This design was run with modified .lib files in place of the original ASAP7 PDK's. Gate delays, capacitances and power were changed (see the excerpt below), so these are not the results of the original ASAP7. The PDK's .lef, .gds and wire RC files are unchanged.

`src/rtl/cpu_pkg.sv`:
```
// Shared types and constants for the instruction-fetch stage.
package cpu_pkg;

    localparam int XLEN = 32;

    // Canonical no-op (addi x0, x0, 0) presented whenever the IF/OF latch is empty.
    localparam logic [XLEN-1:0] NOP_INSTR = 32'h0000_0013;

    // RUN: normal fetching. DRAIN: swallowing responses to wrong-path requests.
    typedef enum logic [0:0] {
        RUN   = 1'b0,
        DRAIN = 1'b1
    } fetch_state_t;

    // Sequential PC step; wraps modulo 2^32 by construction of the 32-bit sum.
    function automatic logic [XLEN-1:0] pc_step(input logic [XLEN-1:0] pc);
        return pc + 32'd4;
    endfunction

endpackage

```
`src/rtl/fetch_fifo.sv`:
```
// Synchronous FIFO used both for the fetch buffer {pc, ir} and for the
// request-PC tag queue. Push and pop in the same cycle are allowed at full
// and at empty boundaries; flush empties it in one cycle.
module fetch_fifo #(
    parameter int WIDTH = 64,
    parameter int DEPTH = 4,
    parameter int CW    = $clog2(DEPTH + 1)
) (
    input  logic             clk,
    input  logic             reset_n,
    input  logic             flush,
    input  logic             push,
    input  logic [WIDTH-1:0] push_data,
    input  logic             pop,
    output logic [WIDTH-1:0] head,
    output logic [CW-1:0]    count
);

    localparam int AW = (DEPTH > 1) ? $clog2(DEPTH) : 1;
    localparam logic [AW-1:0] LAST = AW'(DEPTH - 1);

    logic [WIDTH-1:0] mem_r [DEPTH];
    logic [AW-1:0]    wr_ptr_r;
    logic [AW-1:0]    rd_ptr_r;
    logic [CW-1:0]    count_r;
    logic             do_push_s;
    logic             do_pop_s;

    // Pointer advance with explicit wrap so non-power-of-two depths also work.
    function automatic logic [AW-1:0] ptr_inc(input logic [AW-1:0] p);
        return (p == LAST) ? {AW{1'b0}} : p + 1'b1;
    endfunction

    // Qualify push/pop against the current fill level.
    always_comb begin
        do_pop_s  = pop && (count_r != {CW{1'b0}});
        do_push_s = push && ((count_r != CW'(DEPTH)) || do_pop_s);
    end

    // Storage, pointers and occupancy count.
    always_ff @(posedge clk or negedge reset_n) begin
        if (!reset_n) begin
            for (int i = 0; i < DEPTH; i++) begin
                mem_r[i] <= {WIDTH{1'b0}};
            end
            wr_ptr_r <= {AW{1'b0}};
            rd_ptr_r <= {AW{1'b0}};
            count_r  <= {CW{1'b0}};
        end else if (flush) begin
            wr_ptr_r <= {AW{1'b0}};
            rd_ptr_r <= {AW{1'b0}};
            count_r  <= {CW{1'b0}};
        end else begin
            if (do_push_s) begin
                mem_r[wr_ptr_r] <= push_data;
                wr_ptr_r        <= ptr_inc(wr_ptr_r);
            end else begin
                wr_ptr_r <= wr_ptr_r;
            end
            if (do_pop_s) begin
                rd_ptr_r <= ptr_inc(rd_ptr_r);
            end else begin
                rd_ptr_r <= rd_ptr_r;
            end
            case ({do_push_s, do_pop_s})
                2'b10:   count_r <= count_r + 1'b1;
                2'b01:   count_r <= count_r - 1'b1;
                default: count_r <= count_r;
            endcase
        end
    end

    assign head  = mem_r[rd_ptr_r];
    assign count = count_r;

endmodule

```
`src/rtl/fetch_unit.sv`:
```
// Instruction-fetch stage: owns the PC, issues in-order imem requests, tags
// each request with its PC, buffers returned words and drives the IF/OF latch.
// A taken branch redirects the PC, flushes the buffer and drains the
// responses still in flight for the abandoned path.
module fetch_unit
    import cpu_pkg::*;
#(
    parameter logic [31:0] RESET_PC   = 32'h0000_0000,
    parameter int          FIFO_DEPTH = 4,
    parameter int          MAX_OUTST  = 4
) (
    input  logic        clk,
    input  logic        reset_n,
    input  logic        EX_is_Branch_Taken,
    input  logic [31:0] EX_branchPC,
    input  logic        IF_stall,
    output logic        imem_req_valid,
    output logic [31:0] imem_req_addr,
    input  logic        imem_req_ready,
    input  logic        imem_rsp_valid,
    input  logic [31:0] imem_rsp_data,
    output logic        IF_OF_valid,
    output logic [31:0] IF_OF_PC,
    output logic [31:0] IF_OF_IR
);

    localparam int FCW = $clog2(FIFO_DEPTH + 1);
    localparam int OCW = $clog2(MAX_OUTST + 1);
    localparam int SW  = FCW + 1;

    fetch_state_t   state_r;
    fetch_state_t   state_next_s;
    logic [31:0]    pc_r;
    logic [31:0]    pc_next_s;
    logic [OCW-1:0] drop_r;
    logic [OCW-1:0] drop_next_s;

    // The tag queue holds one entry per request in flight, so its count is
    // the outstanding-request counter.
    logic [OCW-1:0] outst_s;
    logic [31:0]    tag_head_s;
    logic [FCW-1:0] fifo_count_s;
    logic [63:0]    fifo_head_s;
    logic [SW-1:0]  occ_s;

    logic           req_valid_s;
    logic           accept_s;
    logic           rsp_fire_s;
    logic           fifo_push_s;
    logic           fifo_pop_s;

    // Request gating: reserve a buffer slot for every request in flight so
    // the fetch buffer can never overflow.
    always_comb begin
        occ_s       = SW'(fifo_count_s) + SW'(outst_s);
        req_valid_s = reset_n && (state_r == RUN) && !EX_is_Branch_Taken &&
                      (outst_s < OCW'(MAX_OUTST)) && (occ_s < SW'(FIFO_DEPTH));
        accept_s    = req_valid_s && imem_req_ready;
        rsp_fire_s  = imem_rsp_valid && (outst_s != {OCW{1'b0}});
        fifo_push_s = rsp_fire_s && (state_r == RUN) && !EX_is_Branch_Taken;
        fifo_pop_s  = !IF_stall && !EX_is_Branch_Taken && (fifo_count_s != {FCW{1'b0}});
    end

    assign imem_req_valid = req_valid_s;
    assign imem_req_addr  = pc_r;

    fetch_fifo #(
        .WIDTH (32),
        .DEPTH (MAX_OUTST)
    ) u_tag_q (
        .clk       (clk),
        .reset_n   (reset_n),
        .flush     (1'b0),
        .push      (accept_s),
        .push_data (pc_r),
        .pop       (rsp_fire_s),
        .head      (tag_head_s),
        .count     (outst_s)
    );

    fetch_fifo #(
        .WIDTH (64),
        .DEPTH (FIFO_DEPTH)
    ) u_fetch_buf (
        .clk       (clk),
        .reset_n   (reset_n),
        .flush     (EX_is_Branch_Taken),
        .push      (fifo_push_s),
        .push_data ({tag_head_s, imem_rsp_data}),
        .pop       (fifo_pop_s),
        .head      (fifo_head_s),
        .count     (fifo_count_s)
    );

    // Next PC, drain count and fetch state; a redirect overrides everything.
    always_comb begin
        state_next_s = state_r;
        drop_next_s  = drop_r;
        pc_next_s    = pc_r;
        if (EX_is_Branch_Taken) begin
            pc_next_s    = EX_branchPC;
            drop_next_s  = outst_s - OCW'(rsp_fire_s);
            state_next_s = (drop_next_s != {OCW{1'b0}}) ? DRAIN : RUN;
        end else begin
            pc_next_s = accept_s ? pc_step(pc_r) : pc_r;
            case (state_r)
                RUN: begin
                    state_next_s = RUN;
                end
                DRAIN: begin
                    if (rsp_fire_s && (drop_r != {OCW{1'b0}})) begin
                        drop_next_s  = drop_r - OCW'(1'b1);
                        state_next_s = (drop_r == OCW'(1'b1)) ? RUN : DRAIN;
                    end else begin
                        state_next_s = DRAIN;
                    end
                end
                default: begin
                    state_next_s = RUN;
                    drop_next_s  = {OCW{1'b0}};
                end
            endcase
        end
    end

    // State, PC and drain-count registers.
    always_ff @(posedge clk or negedge reset_n) begin
        if (!reset_n) begin
            state_r <= RUN;
            pc_r    <= RESET_PC;
            drop_r  <= {OCW{1'b0}};
        end else begin
            state_r <= state_next_s;
            pc_r    <= pc_next_s;
            drop_r  <= drop_next_s;
        end
    end

    // IF/OF latch: cleared on redirect, held on stall, otherwise loads the buffer head.
    always_ff @(posedge clk or negedge reset_n) begin
        if (!reset_n) begin
            IF_OF_valid <= 1'b0;
            IF_OF_PC    <= 32'h0000_0000;
            IF_OF_IR    <= NOP_INSTR;
        end else if (EX_is_Branch_Taken) begin
            IF_OF_valid <= 1'b0;
            IF_OF_PC    <= IF_OF_PC;
            IF_OF_IR    <= NOP_INSTR;
        end else if (IF_stall) begin
            IF_OF_valid <= IF_OF_valid;
            IF_OF_PC    <= IF_OF_PC;
            IF_OF_IR    <= IF_OF_IR;
        end else if (fifo_count_s != {FCW{1'b0}}) begin
            IF_OF_valid <= 1'b1;
            IF_OF_PC    <= fifo_head_s[63:32];
            IF_OF_IR    <= fifo_head_s[31:0];
        end else begin
            IF_OF_valid <= 1'b0;
            IF_OF_PC    <= IF_OF_PC;
            IF_OF_IR    <= NOP_INSTR;
        end
    end

endmodule
```
`config.mk`:
```
export PLATFORM = asap7
export DESIGN_NAME = fetch_unit
export DESIGN_NICKNAME = d
export VERILOG_FILES = /design/src/rtl/cpu_pkg.sv /design/src/rtl/fetch_fifo.sv /design/src/rtl/fetch_unit.sv
export SDC_FILE = /design/constraint.sdc
export NUM_CORES = 1
export LEC_CHECK = 0
export BC_NLDM_LIB_FILES = /design/modified/asap7sc7p5t_AO_RVT_FF_nldm_211120.lib /design/modified/asap7sc7p5t_INVBUF_RVT_FF_nldm_220122.lib /design/modified/asap7sc7p5t_OA_RVT_FF_nldm_211120.lib /design/modified/asap7sc7p5t_SIMPLE_RVT_FF_nldm_211120.lib /design/modified/asap7sc7p5t_SEQ_RVT_FF_nldm_220123.lib
export BUFFER_PORTS_ARGS = -buffer_cell BUFx2_ASAP7_75t_R
export CORE_AREA = 1 1 30.8 36.9
export CORNER = BC
export CTS_BUF_LIST = BUFx8_ASAP7_75t_R
export DETAILED_ROUTE_END_ITERATION = 16
export DIE_AREA = 0 0 31.8 37.9
export GPL_ROUTABILITY_DRIVEN = 0
export PLACE_DENSITY = 0.62
export SLEW_MARGIN = 20
export SYNTH_ARGS = -nofsm -noshare
export SYNTH_HDL_FRONTEND = slang
export SYNTH_SLANG_ARGS = --single-unit
```
`constraint.sdc`:
```
# times in ps, capacitances in fF
create_clock -name clk -period 410 [get_ports clk]
set_input_delay 82 -clock clk [delete_from_list [all_inputs] [get_ports clk]]
set_output_delay 82 -clock clk [all_outputs]
set_load 3 [all_outputs]
```
`asap7_excerpts/config.mk`:
```
# From asap7/config.mk (excerpt)
# A value set with ?= is a default, which the design's own settings replace.
export DONT_USE_CELLS          = *x1p*_ASAP7* *xp*_ASAP7*
export DONT_USE_CELLS          += SDF* ICG*
export IO_PLACER_H             ?= M4
export IO_PLACER_V             ?= M5
export MIN_ROUTING_LAYER       ?= M2
export MIN_CLK_ROUTING_LAYER   ?= M4
export MAX_ROUTING_LAYER       ?= M7
```
`asap7_excerpts/tech.lef`:
```
# From asap7/lef/asap7_tech_1x_201209.lef (excerpt)
LAYER M2
  TYPE ROUTING ;
  DIRECTION HORIZONTAL ;
  WIDTH 0.018 ;
  PITCH 0.045 0.036 ;
END M2
LAYER M3
  TYPE ROUTING ;
  DIRECTION VERTICAL ;
  PITCH 0.036 ;
  WIDTH 0.018 ;
END M3
LAYER M4
  TYPE ROUTING ;
  DIRECTION HORIZONTAL ;
  PITCH 0.048 ;
  WIDTH 0.024 ;
END M4
LAYER M5
  TYPE ROUTING ;
  DIRECTION VERTICAL ;
  PITCH 0.048 ;
  WIDTH 0.024 ;
END M5
LAYER M6
  TYPE ROUTING ;
  DIRECTION HORIZONTAL ;
  PITCH 0.064 ;
  WIDTH 0.032 ;
END M6
LAYER M7
  TYPE ROUTING ;
  DIRECTION VERTICAL ;
  PITCH 0.064 ;
  WIDTH 0.032 ;
  TYPE ROUTING ;
  DIRECTION VERTICAL ;
END M7
# From asap7/lef/asap7sc7p5t_28_R_1x_220121a.lef (excerpt)
SITE asap7sc7p5t
  CLASS CORE ;
  SIZE 0.054 BY 0.270 ;
END asap7sc7p5t
```
`asap7_excerpts/setRC.tcl`:
```
# From asap7/setRC.tcl (excerpt)
# Resistance in kohm and capacitance in fF, per um of wire. Final timing uses extracted values instead.
set_layer_rc -layer M2 -resistance 4.62311E-02 -capacitance 1.84542E-01
set_layer_rc -layer M3 -resistance 3.63251E-02 -capacitance 1.53955E-01
set_layer_rc -layer M4 -resistance 2.03083E-02 -capacitance 1.89434E-01
set_layer_rc -layer M5 -resistance 1.93005E-02 -capacitance 1.71593E-01
set_layer_rc -layer M6 -resistance 1.18619E-02 -capacitance 1.76146E-01
set_layer_rc -layer M7 -resistance 1.25311E-02 -capacitance 1.47030E-01
set_wire_rc -signal -resistance 3.23151E-02 -capacitance 1.73323E-01
set_wire_rc -clock -resistance 5.13971E-02 -capacitance 1.44549E-01
```
`asap7_excerpts/modified/cells.lib`:
```
/* modified .lib: these are not the original PDK's values */
/* An excerpt, not the whole library; the values are the modified ones that the flow read. Cells:
   for some kinds of gate, the type with the most total area after synthesis of run 1. Some cells of
   the worst setup path after synthesis of run 1 are included. Delay tables are given for some arcs
   of that path, cut to the rows and columns near its slews and loads. Of an arc's conditions, only
   those that set its delay on the path are kept. The other tables are samples, cut to their first
   index points. Units and nominal conditions, the same in each file, are given once. Everything
   else is left out. */
/* /design/modified/asap7sc7p5t_AO_RVT_FF_nldm_211120.lib (modified) */
library (asap7sc7p5t_AO_RVT_FF_nldm_211120) {
  delay_model : table_lookup;
  capacitive_load_unit (1,ff);
  leakage_power_unit : "1pW";
  time_unit : "1ps";
  voltage_unit : "1V";
  input_threshold_pct_fall : 50;
  input_threshold_pct_rise : 50;
  nom_voltage : 0.77;
  output_threshold_pct_fall : 50;
  output_threshold_pct_rise : 50;
  slew_lower_threshold_pct_fall : 10;
  slew_lower_threshold_pct_rise : 10;
  slew_upper_threshold_pct_fall : 90;
  slew_upper_threshold_pct_rise : 90;
  lu_table_template (delay_template_7x7_x1) {
    variable_1 : input_net_transition;
    variable_2 : total_output_net_capacitance;
  }
  cell (AO21x1_ASAP7_75t_R) {
    area : 0.08748;
    leakage_power () {
      value : 149.267;
    }
    pin (Y) {
      direction : output;
      function : "(A1 * A2) + (B)";
      max_capacitance : 46.08;
      timing () {
        related_pin : "A1";
        timing_sense : positive_unate;
        timing_type : combinational;
        cell_rise (delay_template_7x7_x1) {
          index_1 ("5, 10, 20");
          index_2 ("0.72, 1.44");
          values ( \
            "20.7963, 24.6328", \
            "22.2771, 26.1198", \
            "24.7288, 28.6418" \
          );
        }
      }
    }
    pin (A1) {
      direction : input;
      capacitance : 0.75021;
    }
    pin (A2) {
      direction : input;
      capacitance : 0.767349;
    }
    pin (B) {
      direction : input;
      capacitance : 0.7677;
    }
  }
}
/* /design/modified/asap7sc7p5t_INVBUF_RVT_FF_nldm_220122.lib (modified) */
library (asap7sc7p5t_INVBUF_RVT_FF_nldm_211120) {
  lu_table_template (delay_template_7x7_x1) {
    variable_1 : input_net_transition;
    variable_2 : total_output_net_capacitance;
  }
  cell (BUFx2_ASAP7_75t_R) {
    area : 0.0729;
    leakage_power () {
      value : 101.765;
    }
    pin (Y) {
      direction : output;
      function : "A";
      max_capacitance : 92.16;
    }
    pin (A) {
      direction : input;
      capacitance : 0.663598;
    }
  }
  cell (BUFx3_ASAP7_75t_R) {
    area : 0.08748;
    pin (Y) {
      direction : output;
      function : "A";
      max_capacitance : 92.16;
      timing () {
        related_pin : "A";
        timing_sense : positive_unate;
        timing_type : combinational;
        cell_fall (delay_template_7x7_x1) {
          index_1 ("10, 20, 40");
          index_2 ("2.88, 5.76, 11.52");
          values ( \
            "18.0189, 21.1892, 26.8047", \
            "21.6231, 24.7993, 30.4298", \
            "27.1364, 30.4535, 36.1948" \
          );
        }
      }
    }
    pin (A) {
      direction : input;
      capacitance : 0.79754;
    }
  }
  cell (BUFx6f_ASAP7_75t_R) {
    area : 0.1458;
    pin (Y) {
      direction : output;
      function : "A";
      max_capacitance : 184.32;
      timing () {
        related_pin : "A";
        timing_sense : positive_unate;
        timing_type : combinational;
        cell_fall (delay_template_7x7_x1) {
          index_1 ("5, 10, 20");
          index_2 ("5.76, 11.52, 23.04, 46.08");
          values ( \
            "15.5528, 18.7594, 24.4479, 35.2644", \
            "17.5314, 20.7616, 26.4386, 37.254", \
            "21.1591, 24.3301, 30.0039, 40.848" \
          );
        }
      }
    }
    pin (A) {
      direction : input;
      capacitance : 1.53313;
    }
  }
  cell (INVx1_ASAP7_75t_R) {
    area : 0.04374;
    leakage_power () {
      value : 36.204;
    }
    pin (Y) {
      direction : output;
      function : "!A";
      max_capacitance : 46.08;
      timing () {
        related_pin : "A";
        timing_sense : negative_unate;
        timing_type : combinational;
        cell_fall (delay_template_7x7_x1) {
          index_1 ("20, 40");
          index_2 ("0.72, 1.44, 2.88, 5.76");
          values ( \
            "12.1295, 16.5611, 23.405, 34.6362", \
            "15.2422, 21.2172, 30.4717, 44.4173" \
          );
        }
      }
    }
    pin (A) {
      direction : input;
      capacitance : 0.690553;
    }
  }
}
/* /design/modified/asap7sc7p5t_OA_RVT_FF_nldm_211120.lib (modified) */
library (asap7sc7p5t_OA_RVT_FF_nldm_211120) {
  lu_table_template (delay_template_7x7_x1) {
    variable_1 : input_net_transition;
    variable_2 : total_output_net_capacitance;
  }
  power_lut_template (power_template_7x7_x1) {
    variable_1 : input_transition_time;
    variable_2 : total_output_net_capacitance;
  }
  cell (OA21x2_ASAP7_75t_R) {
    area : 0.10206;
    leakage_power () {
      value : 131.416;
    }
    pin (Y) {
      direction : output;
      function : "(A1 * B) + (A2 * B)";
      max_capacitance : 92.16;
      timing () {
        related_pin : "B";
        timing_sense : positive_unate;
        timing_type : combinational;
        when : "(A1 * !A2)";
        cell_rise (delay_template_7x7_x1) {
          index_1 ("10, 20, 40");
          index_2 ("1.44, 2.88");
          values ( \
            "28.9644, 33.2727", \
            "31.9944, 36.2966", \
            "36.695, 41.1094" \
          );
        }
      }
      internal_power () {
        related_pin : "B";
        when : "(!A1 * A2)";
        rise_power (power_template_7x7_x1) {
          index_1 ("5, 10, 20");
          index_2 ("1.44, 2.88");
          values ( \
            "0.30954, 0.323865", \
            "0.301129, 0.314503", \
            "0.294349, 0.303919" \
          );
        }
      }
    }
    pin (A1) {
      direction : input;
      capacitance : 0.816231;
    }
    pin (A2) {
      direction : input;
      capacitance : 0.856007;
    }
    pin (B) {
      direction : input;
      capacitance : 0.839944;
    }
  }
}
/* /design/modified/asap7sc7p5t_SIMPLE_RVT_FF_nldm_211120.lib (modified) */
library (asap7sc7p5t_SIMPLE_RVT_FF_nldm_250407) {
  lu_table_template (delay_template_7x7) {
    variable_1 : input_net_transition;
    variable_2 : total_output_net_capacitance;
  }
  power_lut_template (power_template_7x7) {
    variable_1 : input_transition_time;
    variable_2 : total_output_net_capacitance;
  }
  cell (AND2x2_ASAP7_75t_R) {
    area : 0.08748;
    cell_leakage_power : 154.448;
    leakage_power () {
      value : 154.448;
    }
    pin (Y) {
      direction : output;
      function : "(A * B)";
      max_capacitance : 92.16;
      timing () {
        related_pin : "A";
        timing_sense : positive_unate;
        timing_type : combinational;
        cell_rise (delay_template_7x7) {
          index_1 ("5, 10, 20");
          index_2 ("1.44, 2.88");
          values ( \
            "16.2724, 19.0587", \
            "17.3585, 20.1422", \
            "19.2969, 22.0953" \
          );
        }
      }
    }
    pin (A) {
      direction : input;
      capacitance : 0.83698;
    }
    pin (B) {
      direction : input;
      capacitance : 0.853976;
    }
  }
  cell (NAND2x1_ASAP7_75t_R) {
    area : 0.08748;
    cell_leakage_power : 150.427;
    leakage_power () {
      value : 150.427;
    }
    pin (Y) {
      direction : output;
      function : "(!A) + (!B)";
      max_capacitance : 46.08;
      timing () {
        related_pin : "B";
        timing_sense : negative_unate;
        timing_type : combinational;
        cell_rise (delay_template_7x7) {
          index_1 ("10, 20, 40");
          index_2 ("0.72, 1.44");
          values ( \
            "7.72583, 9.81723", \
            "9.94574, 12.7116", \
            "13.1964, 16.8201" \
          );
        }
      }
      internal_power () {
        related_pin : "B";
        rise_power (power_template_7x7) {
          index_1 ("5, 10");
          index_2 ("0.72, 1.44, 2.88");
          values ( \
            "0.256402, 0.28033, 0.302224", \
            "0.233854, 0.254614, 0.278761" \
          );
        }
      }
    }
    pin (A) {
      direction : input;
      capacitance : 1.54294;
    }
    pin (B) {
      direction : input;
      capacitance : 1.54519;
    }
  }
  cell (NOR2x1_ASAP7_75t_R) {
    area : 0.08748;
    cell_leakage_power : 94.0394;
    leakage_power () {
      value : 94.0394;
    }
    pin (Y) {
      direction : output;
      function : "(!A * !B)";
      max_capacitance : 46.08;
      timing () {
        related_pin : "A";
        timing_sense : negative_unate;
        timing_type : combinational;
        cell_rise (delay_template_7x7) {
          index_1 ("5, 10");
          index_2 ("0.72, 1.44, 2.88");
          values ( \
            "6.93307, 8.86336, 12.6387", \
            "8.1784, 10.1703, 13.9646" \
          );
        }
      }
    }
    pin (A) {
      direction : input;
      capacitance : 1.29643;
    }
    pin (B) {
      direction : input;
      capacitance : 1.31399;
    }
  }
  cell (OR2x2_ASAP7_75t_R) {
    area : 0.08748;
    cell_leakage_power : 207.19;
    leakage_power () {
      value : 207.19;
    }
    pin (Y) {
      direction : output;
      function : "(A) + (B)";
      max_capacitance : 92.16;
    }
    pin (A) {
      direction : input;
      capacitance : 0.597084;
    }
    pin (B) {
      direction : input;
      capacitance : 0.594924;
    }
  }
  cell (OR4x1_ASAP7_75t_R) {
    area : 0.10206;
    pin (Y) {
      direction : output;
      function : "(A) + (B) + (C) + (D)";
      max_capacitance : 46.08;
      timing () {
        related_pin : "C";
        timing_sense : positive_unate;
        timing_type : combinational;
        cell_fall (delay_template_7x7) {
          index_1 ("10, 20, 40");
          index_2 ("0.72, 1.44");
          values ( \
            "32.6395, 36.2546", \
            "34.866, 38.4765", \
            "38.6147, 42.3617" \
          );
        }
      }
    }
    pin (A) {
      direction : input;
      capacitance : 0.683207;
    }
    pin (B) {
      direction : input;
      capacitance : 0.638191;
    }
    pin (C) {
      direction : input;
      capacitance : 0.636827;
    }
    pin (D) {
      direction : input;
      capacitance : 0.655661;
    }
  }
  cell (TIEHIx1_ASAP7_75t_R) {
    area : 0.04374;
    cell_leakage_power : 1.16754;
    leakage_power () {
      value : 1.16754;
    }
    pin (H) {
      direction : output;
      function : "1";
    }
  }
  cell (XNOR2x2_ASAP7_75t_R) {
    area : 0.16038;
    cell_leakage_power : 200.675;
    leakage_power () {
      value : 200.675;
    }
    pin (Y) {
      direction : output;
      function : "(A * B) + (!A * !B)";
      max_capacitance : 92.16;
      timing () {
        related_pin : "A";
        timing_sense : non_unate;
        timing_type : combinational;
        cell_rise (delay_template_7x7) {
          index_1 ("5, 10");
          index_2 ("1.44, 2.88");
          values ( \
            "31.9324, 35.4242", \
            "33.7117, 37.2118" \
          );
        }
      }
    }
    pin (A) {
      direction : input;
      capacitance : 1.645;
    }
    pin (B) {
      direction : input;
      capacitance : 1.5418;
    }
  }
}
/* /design/modified/asap7sc7p5t_SEQ_RVT_FF_nldm_220123.lib (modified) */
library (asap7sc7p5t_SEQ_RVT_FF_nldm_220123) {
  lu_table_template (delay_template_7x7) {
    variable_1 : input_net_transition;
    variable_2 : total_output_net_capacitance;
  }
  power_lut_template (passive_power_template_7x1) {
    variable_1 : input_transition_time;
  }
  cell (DFFASRHQNx1_ASAP7_75t_R) {
    area : 0.37908;
    leakage_power () {
      value : 238.339;
    }
    pin (QN) {
      direction : output;
      function : "IQN";
      max_capacitance : 46.08;
      timing () {
        related_pin : "CLK";
        timing_sense : non_unate;
        timing_type : rising_edge;
        cell_rise (delay_template_7x7) {
          index_1 ("5, 10, 20");
          index_2 ("0.72, 1.44, 2.88");
          values ( \
            "50.9826, 55.8566, 63.9015", \
            "53.0734, 57.9614, 66.0101", \
            "56.8102, 61.6987, 69.7467" \
          );
        }
      }
    }
    pin (CLK) {
      direction : input;
      capacitance : 0.513215;
      internal_power () {
        when : "(!D * !RESETN * !SETN * !QN)";
        rise_power (passive_power_template_7x1) {
          index_1 ("5, 10");
          values ( \
            "0.438195, 0.431855" \
          );
        }
      }
    }
    pin (D) {
      direction : input;
      capacitance : 0.635898;
    }
    pin (RESETN) {
      direction : input;
      capacitance : 0.818967;
    }
    pin (SETN) {
      direction : input;
      capacitance : 1.18775;
    }
    ff (IQN,IQNN) {
      clear : "!SETN";
      clocked_on : "CLK";
      next_state : "!D";
      preset : "!RESETN";
    }
  }
}
```
# results with the modified .lib
### After elaboration in Yosys (flattened, before gate mapping)

Cells that the tools add are included.

| storage, ports and cells | value |
|---|---|
| input port bits | 70 |
| output and inout port bits | 98 |
| word-level logic and storage cells | 133 |
| register bits after elaboration | 499 |

| cells by class | value |
|---|---|
| muxes and demuxes | 39 |
| bitwise operators | 7 |
| $add $sub $neg | 12 |
| $lt $le $gt $ge | 8 |
| eq/ne operators | 12 |
| reductions and logical operators | 35 |

Operators by type and width:

| kind | count |
|---|---|
| $bwmux 256 | 1 |
| $mux 32 | 8 |
| $mux 64 | 3 |
| $bmux 64 s2 | 1 |
| $bwmux 128 | 1 |
| $demux 64 s2 | 1 |
| $bmux 32 s2 | 1 |
| $demux 32 s2 | 1 |
| $add 32x3->32 const B | 1 |
| $logic_and 1x1->1 | 17 |
| $mux 2 | 8 |
| $reduce_bool 3->1 | 5 |
| $eq 2x2->1 const B | 6 |
| $ge 3x3->1 const B | 4 |
| $mux 3 | 4 |
| $not 2->3 | 4 |
| $pmux 3 s2 | 2 |
| $reduce_bool 2->1 | 6 |
| $sub 3x1->3 const B | 3 |
| $add 2x1->2 const B | 4 |
| $mux 1 | 7 |
| $add 3x1->3 const B | 2 |
| $lt 3x1->1 const B | 2 |
| $ne 3x3->1 const B | 2 |
| other kinds (13) | 19 |

### Depth between registers and ports, before layout

Gate-level depths: netlist of run 1.

| depth | value |
|---|---|
| depth in word-level cells | 9 |
| depth in mapped cells | 10 |
| depth with buffers taken out | 5 |

### Hierarchy

From an unflattened synthesis of run 1, not the netlist that was laid out.

| unflattened totals | value |
|---|---|
| cells, all modules | 2759 |
| area, all modules | 386.049 um2 |

By module, submodules not included:

| module | area each (um2) | sequential area each (um2) | cells each | times used |
|---|---|---|---|---|
| fetch_fifo at u_fetch_buf | 203.960 | 99.698 | 1458 | 1 |
| fetch_fifo at u_tag_q | 105.909 | 51.176 | 757 | 1 |
| fetch_unit | 76.180 | 38.287 | 544 | 1 |

### Worst setup path before layout of run 1

No wires, ideal clock.

| timing | value |
|---|---|
| path type | input -> register |
| start point | input port imem_rsp_valid |
| end point | register u_fetch_buf.mem_r[112] in the netlist's numbering |
| arrival | 331.2 ps |
| cell stages on the path | 10 |
| slack | 58.0 ps |
| setup time | 20.9 ps |
| buffers on the path | 5 |
| required time | 389.1 ps |
| path through | BUFx2 > INVx1 > OR4x1 > BUFx3 > OR4x1 > BUFx2 > BUFx6f > BUFx6f > NAND2x1 > OA21x2 |

| between the ends | value |
|---|---|
| longest elaborated chain between the ends | 5 |

Ends and longest elaborated chain:

| element | RTL line | text |
|---|---|---|
| start, declared | fetch_unit.sv:20 | `input logic imem_rsp_valid,` |
| $logic_and 1x1->1 | fetch_unit.sv:59 | `rsp_fire_s = imem_rsp_valid && (outst_s != {OCW{1'b0}});` |
| $logic_and 1x1->1 (2 in series) | fetch_unit.sv:60 | `fifo_push_s = rsp_fire_s && (state_r == RUN) && !EX_is_Branch_Taken;` |
| $logic_and 1x1->1 | fetch_fifo.sv:37 | `do_push_s = push && ((count_r != CW'(DEPTH)) \|\| do_pop_s);` |
| $reduce_and 2->1 (no source line) | -- |  |
| end signal, assigned by index | fetch_fifo.sv:44 | `mem_r[i] <= {WIDTH{1'b0}};` |
| end signal, assigned by index | fetch_fifo.sv:55 | `mem_r[wr_ptr_r] <= push_data;` |
| end, declared | fetch_fifo.sv:22 | `logic [WIDTH-1:0] mem_r [DEPTH];` |

Every way passes these cells.
A chain may end at the register's enable or synchronous reset.

### Worst setup path in the final report of run 1

| timing | value |
|---|---|
| start point | register u_tag_q.count_r[1] (netlist: u_tag_q.count[1]) |
| end point | register u_fetch_buf.mem_r[42] in the netlist's numbering |

| between the ends | value |
|---|---|
| longest elaborated chain between the ends | 6 |

Ends and longest elaborated chain:

| element | RTL line | text |
|---|---|---|
| start, declared | fetch_fifo.sv:25 | `logic [CW-1:0] count_r;` |
| start signal, assigned | fetch_fifo.sv:48 | `count_r <= {CW{1'b0}};` |
| start signal, assigned | fetch_fifo.sv:52 | `count_r <= {CW{1'b0}};` |
| start signal, assigned | fetch_fifo.sv:66 | `2'b10: count_r <= count_r + 1'b1;` |
| $reduce_bool 3->1 | fetch_unit.sv:59 |  |
| $logic_and 1x1->1 | fetch_unit.sv:59 |  |
| $logic_and 1x1->1 (2 in series) | fetch_unit.sv:60 |  |
| $logic_and 1x1->1 | fetch_fifo.sv:37 |  |
| $reduce_and 2->1 (no source line) | -- |  |

Every way passes these cells.

### Cells and area after synthesis of run 1, for the excerpt's cell types

Cells by type:

| cell type | count | total area (um2) |
|---|---|---|
| DFFASRHQNx1 | 499 | 189.161 |
| NAND2x1 | 397 | 34.730 |
| OA21x2 | 324 | 33.067 |
| AO21x1 | 232 | 20.295 |
| NOR2x1 | 142 | 12.422 |
| INVx1 | 282 | 12.335 |
| BUFx2 | 156 | 11.372 |
| OR2x2 | 71 | 6.211 |
| AND2x2 | 19 | 1.662 |
| XNOR2x2 | 10 | 1.604 |
| OR4x1 | 14 | 1.429 |
| BUFx6f | 9 | 1.312 |
| BUFx3 | 13 | 1.137 |
| TIEHIx1 | 1 | 0.044 |
| other types (23) | 353 | 41.786 |
| total | 2522 | 368.568 |

### Cell delays on the worst setup path before layout of run 1

No wires, ideal clock.

| start of the path | value |
|---|---|
| path type | input -> register |
| input arrival | 82.0 ps |

Arc by arc:

| cell type | timing arc | edges | input slew (ps) | fanout | load capacitance (fF) | cell delay (ps) | output arrival (ps) |
|---|---|---|---|---|---|---|---|
| BUFx2 | A to Y | rise to rise | 0.0 | 6 | 6.32 | 21.6 | 103.6 |
| INVx1 | A to Y | rise to fall | 25.2 | 3 | 1.91 | 20.2 | 123.8 |
| OR4x1 | C to Y | fall to fall | 24.8 | 2 | 1.43 | 39.4 | 163.2 |
| BUFx3 | A to Y | fall to fall | 17.6 | 10 | 7.49 | 25.6 | 188.8 |
| OR4x1 | C to Y | fall to fall | 18.4 | 1 | 0.66 | 34.2 | 223.1 |
| BUFx2 | A to Y | fall to fall | 13.3 | 3 | 2.99 | 21.5 | 244.6 |
| BUFx6f | A to Y | fall to fall | 12.6 | 10 | 12.92 | 22.4 | 267.0 |
| BUFx6f | A to Y | fall to fall | 16.9 | 10 | 15.45 | 25.2 | 292.2 |
| NAND2x1 | B to Y | fall to rise | 19.5 | 1 | 0.84 | 10.3 | 302.5 |
| OA21x2 | B to Y | rise to rise | 17.1 | 1 | 0.64 | 28.7 | 331.2 |

| end of the path | value |
|---|---|
| arrival | 331.2 ps |
| required time | 389.1 ps |
| slack | 58.0 ps |

# results with the modified .lib
==> flow_summary.toml, run 1 <==
[outcome]
status = "completed"

[global_route]
grt_pass1_wl_um = 12200
grt_pass1_vias = 21700
gr-total-overflow = 0
track_usage_pct = 7.84
grt_max_degree = 82

[sta]
setup_slack_ps = 20.6
post-route-min-period_ps = 389
drv_slew = 0
finalHoldViolCount = 0
max_slew_margin_pct = 37.1
final.setup_skew_ps = 6.59
fmax_ghz = 2.57
setup_violations = 0
rsz0062_at_grt = "false"
final.setup.tns_ps = 0
tightest_slew_ps = 201
min_period_over_period_pct = 95.0
fin_hold_ws_ps = 9.96

[floorplanning]
die_area_um2 = 1210
fp.dieW_um = 31.8
die-height_um = 37.9
io_pins = 168
start_util_pct = 34.8
rows = 132
core-area_um2 = 1060

[place]
dp_hpwl_um = 5350
portBuffers = 167
pre_cts_ws_ps = 17.3
place_inst = 3412

[clock_tree]
tritoncts = "done"
cts_buffers = 53
clk_latency_ps = 86
cts_hold_buf = 0
cts_buffer_depth = 3
cts_resized = 0
htree_levels = 2
clock-root-buffer = "BUFx8"
path_clk_slew_ps = 15
cts.sinks = 499
cts_setup_buffers = 0

[synthesis]
synth.top_cells.by_area = "DFFASRHQNx1 51%, NAND2x1 9.4%, OA21x2 9.0%"
netlist_area_um2 = 369
synth_fa_ha_area_share_pct = 0
yosys.area_share.xor_xnor_pct = 0.479
synth_comb_area_leader = "compound AO/OA/AOI/OAI gates"
ys_warn_count = 1
synth_area_leader_cell = "DFFASRHQNx1"
syn_avg_cell_area_um2 = 0.146
synth_compound_area_share_pct = 22.3
yosysSeqAreaShare_pct = 51.3
synthCells = 2522
synth-seq-cells = 499
synthSimpleGateAreaFrac_pct = 17.9
synth.distinct_cells = 37
yosysTopAreaCellShare_pct = 51.3

[routing]
drt.antenna.violating_nets = 0
drt-pass1-iter-count = 4
wl_per_cell_um = 2.27
routed_wl_um = 7940
vias = 24500
drc = 0
first_iter_violations = 514
vias_per_cell = 7.00

[critical_path]
r2r_start = "u_tag_q.count[1]$_DFFE_PN0P_"
cp-startpoint = "u_tag_q.count[1]$_DFFE_PN0P_"
rrSetupSlack_ps = 21
crit_fanout = 73
startpoint_type = "flop"
worst_setup_path_end_kind = "flop"
cp.required_ps = 473
crit_arrival_ps = 453
timing_worst_setup_path_type = "flop to flop"

[finish]
finalNonFillerCells = 3504
antenna_cells = 0
finalNetCount = 3207
syn2layout_area_growth_pct = 13.7
drive_gt1_share_pct = 28.8
fillers = 5248
final_cell_mix = "499 x DFFASRHQNx1, 499 x TIEHIx1, 397 x NAND2x1, 324 x OA21x2, 295 x INVx1"

[pwr]
leakagePower_nw = 314
powerDensity_nw_per_um2 = 20800
peakVddDrop_v = 0.00490
power_mw = 8.71

[min_path]
hp-class = "input port to asynchronous set/reset pin"

[flow_run]
max-cap-violations = 0
## Yosys cell counts
cell type      n
OA21x2       324
OR3x1         60
XNOR2x2       10
NAND3x1        2
AO32x1        40
TIEHIx1        1
OA211x2      135
XOR2x2         1
OAI21x1       34
NAND2x1      397
AO222x2        1
BUFx4f         7
AOI21x1        1
INVx1        282
BUFx2        156
OA221x2        1
OA222x2        1
NOR2x1       142
AO21x1       232
OR4x1         14
AND2x2        19
OA33x2         3
OA31x2         2
DFFASRHQNx1  499
BUFx3         13
AOI211x1       3
AND5x1         1
AO211x2        1
AND4x1        10
AO221x1       11
OR2x2         71
NOR3x1         5
BUFx6f         9
OR5x1          9
AO22x1         4
AND3x1        12
BUFx12f        9
## stage by stage
| stage | instance area, um^2 | utilization, % |
|---|---|---|
| 6_report | 419 | 39.5 |
| 5_1_grt | 419 | 39.5 |
| 4_1_cts | 419 | 39.5 |
| 3_5_place_dp | 405 | 38.2 |
| 3_3_place_gp | 405 | 38.2 |
| 2_1_floorplan | 390 | - |
## flip-flops by register name, summed over array words and instances (netlist names), 3 cells and up
register and flops:
IF_OF_IR 32, drop_r 3, imem_req_addr 32, IF_OF_PC 32, u_tag_q.count 3, u_tag_q.mem_r 128, u_fetch_buf.count 3, u_fetch_buf.mem_r 256
## critical path, stage by stage (launching register included)
cell         delay, ps
DFFASRHQNx1         73
AND3x1              28
OR4x1               66
OR4x2               60
BUFx24              36
NAND2x1             27
OA21x2              32
## cell type report
type,instances,area (um^2),area share (%)
flip-flops and latches,499,189,45.1
well taps,331,9.65,2.30
tie cells,499,21.8,5.21
repair buffers,256,22.1,5.28
clock buffers,66,11.5,2.76
inverters,282,12.4,2.96
multi-input cells,1546,150,35.8
clock inverters,25,2.10,0.501
## layer usage
metal	vias to the layer above	wire [um]	track usage (%)
M1	9068	-	-
M2	14200	3240	19.5
M3	1139	3890	15.9
M4	167	643	1.67
M5	0	168	1.33
M6	0	0	0
M7	-	0	0
## worst paths after layout
| path | to | cells after the start |
|---|---|---|
| worst min register to register | u_fetch_buf.mem_r[6]$_DFFE_PN0P_ | 2 |
| min in group clk | imem_req_addr[13]$_DFFE_PN0P_ | 2 |
| worst min-delay path | u_tag_q.mem_r[101]$_DFFE_PN0P_ | 2 |
| worst max-delay path | u_fetch_buf.mem_r[42]$_DFFE_PN0P_ | 6 |
| worst max register to register | u_fetch_buf.mem_r[42]$_DFFE_PN0P_ | 6 |
| max in group asynchronous | u_fetch_buf.mem_r[208]$_DFFE_PN0P_ | 3 |
## cells by family (layout without fill, tap and decap cells)
group                     count (synthesis)  in the layout
AOI/OAI and AO/OA                       793            793
and+or+nand+nor                         742            742
other                                     1            499
xor gates and xnor gates                 11             11
buffers and inverters                   476            629
DFF                                     499            499
## where the power goes
part | switching [mW] | leakage [nW] | internal (mW)
sequential | 0.471 | 76.3 | 3.29
clock | 0.687 | 12.7 | 0.868
combinational | 1.62 | 225 | 1.78
total | 2.78 | 314 | 5.93
Power figures use the tool's default switching activity.
==> run 2: changes to the inputs <==
--- a/config.mk
+++ b/config.mk
@@ -9,7 +9,7 @@
 export BUFFER_PORTS_ARGS = -buffer_cell BUFx2_ASAP7_75t_R
 export CORE_AREA = 1 1 30.8 36.9
 export CORNER = BC
-export CTS_BUF_LIST = BUFx8_ASAP7_75t_R
+export CTS_BUF_LIST = BUFx4_ASAP7_75t_R BUFx8_ASAP7_75t_R
 export DETAILED_ROUTE_END_ITERATION = 16
 export DIE_AREA = 0 0 31.8 37.9
 export GPL_ROUTABILITY_DRIVEN = 0
# results with the modified .lib
==> run 2 against run 1 <==
Effect of this change:
- sequential power about the same
- combinational power about the same
- worst hold slack got worse by 0.13 ps
- clock power increased by 6%
- clock skew increased by 0.12 ps
- global-route usage about the same
- worst setup slack got worse by 0.15 ps
- core utilization increased by 0.088 points
- flip-flop and latch count unchanged
- critical path depth unchanged
- non-clock buffer count unchanged
- register-to-register slack about the same
- critical endpoint unchanged
==> flow_summary.toml, run 2 (synthesis gave the netlist of run 1 again) <==
[outcome]
status = "completed"

[place]
dp_hpwl_um = 5350
place_area_um2 = 405
portBuffers = 167

[routing]
wl_m3_um = 3890
drc = 0
drt.antenna.violating_nets = 0
vias_per_cell = 6.99
drt-pass1-iter-count = 4
first_iter_violations = 560
routed_wl_um = 7930
vias = 24500
wl_m4_um = 636
m2_length_um = 3240
wl_per_cell_um = 2.26

[sta]
tightest_slew_ps = 200
setup_violations = 0
final.setup_skew_ps = 6.71
post-route-min-period_ps = 390
rsz0062_at_grt = "false"
final.setup.tns_ps = 0
max_slew_margin_pct = 37.4
min_period_over_period_pct = 95.0
fmax_ghz = 2.57
finalHoldViolCount = 0
drv_slew = 0

[clock_tree]
tritoncts = "done"
cts.sinks = 499
clock-root-buffer = "BUFx8"
cts_buffers = 53
clk_latency_ps = 86
cts_buffer_depth = 3
htree_levels = 2
path_clk_slew_ps = 15

[pwr]
combPwrFrac_pct = 38.6
power.share.clock_pct = 18.7
leakagePower_nw = 315
powerDensity_nw_per_um2 = 21000
peakVddDrop_v = 0.00493
seqPwrFrac_pct = 42.7
internal_power_mw = 6.03
p_sw_mw = 2.78
p_sw_share_pct = 31.5

[critical_path]
worst_setup_path_end_kind = "flop"
rr_worst_depth = 6
crit_fanout = 73
timing_worst_setup_path_type = "flop to flop"
crit_arrival_ps = 453
critPathBufInv = 1
path_delay_family = "simple AND/OR/NAND/NOR gates"
worst-path-stages = 6
startpoint_type = "flop"
cp_cell_sequence = "AND3x1 > OR4x1 > OR4x2 > BUFx24 > NAND2x1 > OA21x2"
critPathMaxStageDelay_ps = 73
cpMaxStageDelayCell = "DFFASRHQNx1"
cp.required_ps = 473

[min_path]
hp-class = "input port to asynchronous set/reset pin"

[finish]
final_cell_mix = "499 x DFFASRHQNx1, 499 x TIEHIx1, 397 x NAND2x1, 324 x OA21x2, 279 x INVx1"
fin_area_um2 = 420
antenna_cells = 0
fillers = 5247
syn2layout_area_growth_pct = 13.9
reg.largest.list = "u_fetch_buf.mem_r: 256 flops, u_tag_q.mem_r: 128 flops"
largest-register = "u_fetch_buf.mem_r"
drive_gt1_share_pct = 29.3
largest_reg_flops = 256
finalNetCount = 3207

[floorplanning]
start_util_pct = 34.8
io_pins = 168
die-height_um = 37.9
fp.dieW_um = 31.8
rows = 132
core-area_um2 = 1060
die_area_um2 = 1210

[flow_run]
max-cap-violations = 0

[global_route]
grt_max_degree = 82
gr-total-overflow = 0
track_usage_pct = 7.83
grt_pass1_wl_um = 12200
grt_pass1_vias = 21700
run 2: cell count changes in the layout (fill, tap and decap cells not counted):
cell / delta
BUFx4: +16
INVx1: -16
run 2: power groups by stage:
stage / registers, mW / clock network (mW) / logic, mW
detailed placement: 3.82 / 0 / 3.40
finish: 3.76 / 1.65 / 3.40
global placement: 3.82 / 0 / 3.38
global route: 3.79 / 1.73 / 3.55
floorplan: 3.76 / 0 / 2.98
CTS: 3.76 / 1.67 / 3.41
run 2: through the flow:
step | instances | hold slack [ps] | util, % | power (mW) | worst slack [ps]
6_report | 3504 | 9.82 | 39.6 | 8.81 | 20.5
5_1_grt | 3504 | 7.39 | 39.6 | 9.07 | 5.98
3_3_place_gp | 3412 | 71.6 | 38.2 | 7.20 | 19.8
4_1_cts | 3503 | 7.19 | 39.6 | 8.84 | 0.379
3_5_place_dp | 3412 | 71.4 | 38.2 | 7.22 | 17.3
2_1_floorplan | 3020 | 46.4 | - | 6.74 | 58.0
run 2: routing by layer:
metal / global-route usage, % / share of wire, %
M7: 0 / 0
M4: 1.67 / 8.0
M3: 15.8 / 49
M5: 1.33 / 2.1
M6: 0 / 0
M2: 19.5 / 41
run 2: final timing paths:
path | startpoint | endpoint | slack [ps]
worst max register to register | u_tag_q.count[1]$_DFFE_PN0P_ | u_fetch_buf.mem_r[42]$_DFFE_PN0P_ | 20
min in group clk | EX_branchPC[13] | imem_req_addr[13]$_DFFE_PN0P_ | 18
max in group asynchronous | reset_n | u_fetch_buf.mem_r[82]$_DFFE_PN0P_ | 233
worst min register to register | u_fetch_buf.mem_r[6]$_DFFE_PN0P_ | u_fetch_buf.mem_r[6]$_DFFE_PN0P_ | 72
worst min-delay path | reset_n | u_tag_q.mem_r[101]$_DFFE_PN0P_ | 10
worst max-delay path | u_tag_q.count[1]$_DFFE_PN0P_ | u_fetch_buf.mem_r[42]$_DFFE_PN0P_ | 20
run 2: cell type report:
class | count | area [um^2] | share of cell area, %
Sequential cell | 499 | 189 | 45.0
Inverter | 282 | 12.4 | 2.95
Multi-Input combinational cell | 1546 | 150 | 35.8
Tap cell | 331 | 9.65 | 2.30
Clock inverter | 9 | 1.40 | 0.333
Timing Repair Buffer | 256 | 22.1 | 5.26
Tie cell | 499 | 21.8 | 5.20
Clock buffer | 82 | 13.2 | 3.14
run 2: worst reg2reg max path: stages, from the launching register on:
cell	delay, ps
DFFASRHQNx1	73
AND3x1	28
OR4x1	67
OR4x2	63
BUFx24	36
NAND2x1	69
OA21x2	32
run 2: timing repair:
| action | in CTS | in global routing |
|---|---|---|
| setup buffers | 0 | 1 |
| endpoints found under the setup margin | 0 | 1 |
| hold buffers | 0 | 0 |
| resized for setup | 0 | 0 |
==> run 3: changes to the inputs <==
--- a/config.mk
+++ b/config.mk
@@ -9,7 +9,7 @@
 export BUFFER_PORTS_ARGS = -buffer_cell BUFx2_ASAP7_75t_R
 export CORE_AREA = 1 1 30.8 36.9
 export CORNER = BC
-export CTS_BUF_LIST = BUFx4_ASAP7_75t_R BUFx8_ASAP7_75t_R
+export CTS_BUF_LIST = BUFx8_ASAP7_75t_R BUFx16f_ASAP7_75t_R
 export DETAILED_ROUTE_END_ITERATION = 16
 export DIE_AREA = 0 0 31.8 37.9
 export GPL_ROUTABILITY_DRIVEN = 0
# results with the modified .lib
==> run 3 against run 2 <==
Effect of this change:
- power shrank 3.1%
- cell area shrank 1.1%
- maximum frequency shrank 1.8%
- first-iteration DRC count grew 3.0%
- non-clock buffer count grew 4
- sequential share of layout area grew 0.48 points
- core utilization shrank 0.42 points
- die area is the same
- clock power shrank 16%
- flip-flop and latch count is the same
- register-to-register slack lost 7 ps
- routed wire length shrank 0.71%
==> flow_summary.toml, run 3 (synthesis gave the netlist of run 1 again) <==
[finish]
syn2layout_area_growth_pct = 12.7
reg.largest.list = "u_fetch_buf.mem_r: 256 flops, u_tag_q.mem_r: 128 flops"
largest_reg_flops = 256
antenna_cells = 0
largest-register = "u_fetch_buf.mem_r"
drive_gt1_share_pct = 28.3
fillers = 5235
finalNetCount = 3183
finalNonFillerCells = 3462
final_cell_mix = "499 x DFFASRHQNx1, 499 x TIEHIx1, 397 x NAND2x1, 324 x OA21x2, 282 x INVx1"

[sta]
drv_slew = 0
tightest_slew_ps = 196
fmax_ghz = 2.52
post-route-min-period_ps = 396
max_slew_margin_pct = 38.8
finalHoldViolCount = 0
min_period_over_period_pct = 96.7
setup_violations = 0
fin_hold_ws_ps = 2.01
final.setup_skew_ps = 12.2

[clock_tree]
path_clk_slew_ps = 19
cts_buffer_depth = 3
tritoncts = "done"
cts.sinks = 499
clock-root-buffer = "BUFx8"
clk_latency_ps = 95
htree_levels = 1
cts_buffers = 25

[critical_path]
worst_setup_path_end_kind = "flop"
critPathMostFrequentCell = "OR4x2"
crit_arrival_ps = 464
cp.required_ps = 477
rrSetupSlack_ps = 14
cpMaxStageDelayCell = "DFFASRHQNx1"
critPathMaxStageDelay_ps = 74
startpoint_type = "flop"
crit_fanout = 73
cp_cell_sequence = "BUFx3 > AND3x1 > OR4x2 > OR4x2 > BUFx24 > NAND2x1 > OA21x2"
timing_worst_setup_path_type = "flop to flop"

[pwr]
powerDensity_nw_per_um2 = 20500
peakVddDrop_v = 0.00627
leakagePower_nw = 312

[routing]
first_iter_violations = 577
drt-pass1-iter-count = 4
drc = 0
vias_per_cell = 7.05
drt.antenna.violating_nets = 0
routed_wl_um = 7870
vias = 24400
wl_per_cell_um = 2.27

[floorplanning]
die_area_um2 = 1210
rows = 132
start_util_pct = 34.8
fp.dieW_um = 31.8
die-height_um = 37.9
io_pins = 168
core-area_um2 = 1060

[place]
portBuffers = 167
dp_hpwl_um = 5350
place_inst = 3412

[global_route]
grt_pass1_wl_um = 12100
grt_max_degree = 82
track_usage_pct = 7.71
gr-total-overflow = 0
grt_pass1_vias = 21500

[min_path]
hp-class = "input port to asynchronous set/reset pin"

[flow_run]
max-cap-violations = 0

[outcome]
status = "completed"
==> run 3: cell count changes in the layout (fill, tap and decap cells not counted), sizes merged <==
cell,before,now
BUF,338,287
INV,288,299
CKINVDC,3,1
==> run 3: repair_timing <==
item / CTS / global route
endpoints found under the hold margin: 2 / 0
hold buffers: 2 / 0
pin swaps: 0 / 1
endpoints found under the setup margin: 1 / 9
resized for setup: 0 / 1
setup buffers: 2 / 1
==> run 3: per-stage QoR <==
| step | util [%] | power (mW) | TNS, ps | setup WS (ps) | area, um^2 |
|---|---|---|---|---|---|
| 6_report | 39.2 | 8.53 | 0 | 13.5 | 415 |
| 2_1_floorplan | - | 6.74 | 0 | 58.0 | 390 |
| 3_3_place_gp | 38.2 | 7.20 | 0 | 19.8 | 405 |
| 5_1_grt | 39.2 | 8.78 | -0.175 | -0.175 | 415 |
| 3_5_place_dp | 38.2 | 7.22 | 0 | 17.3 | 405 |
| 4_1_cts | 39.2 | 8.56 | 0 | 4.23 | 415 |
==> run 3: where the power goes <==
part	internal, mW	switching [mW]	leakage [nW]
Combinational	1.78	1.62	225
Sequential	3.28	0.471	76.3
Clock	0.686	0.693	10.7
==> run 3: layout make-up <==
cell class              count  area, um^2  share of cell area [%]
clock buffers              27        8.08                    1.94
tie cells                 499        21.8                    5.25
clock inverters            18        1.74                   0.418
repair buffers            260        22.4                    5.40
flip-flops and latches    499         189                    45.5
inverters                 282        12.4                    2.99
multi-input cells        1546         150                    36.1
well taps                 331        9.65                    2.32
==> run 3: worst paths after layout <==
| kind | endpoint | from | depth (start not counted) |
|---|---|---|---|
| max reg2reg | u_fetch_buf.mem_r[36]$_DFFE_PN0P_ | u_tag_q.count[1]$_DFFE_PN0P_ | 7 |
| max in group asynchronous | u_fetch_buf.mem_r[214]$_DFFE_PN0P_ | reset_n | 3 |
| max | u_fetch_buf.mem_r[36]$_DFFE_PN0P_ | u_tag_q.count[1]$_DFFE_PN0P_ | 7 |
| min in group clk | u_fetch_buf.mem_r[208]$_DFFE_PN0P_ | imem_rsp_data[16] | 2 |
| min reg2reg | u_fetch_buf.mem_r[6]$_DFFE_PN0P_ | u_fetch_buf.mem_r[6]$_DFFE_PN0P_ | 2 |
| min | u_tag_q.mem_r[104]$_DFFE_PN0P_ | reset_n | 2 |
==> run 3: critical path, delay by kind of cell, from the launching register on <==
kind	cells	cell delay, ps
flip-flops	1	74
AND/OR/NAND/NOR	4	158
AO/OA/AOI/OAI	1	31
buffers and inverters	2	60
==> run 3: metal layers <==
metal	routed length, um	global-route usage [%]	vias up
M7	0	0	-
M3	3890	15.9	1136
M6	0	0	0
M2	3230	19.4	14200
M4	609	1.22	113
M5	133	1.08	0
M1	-	-	9002
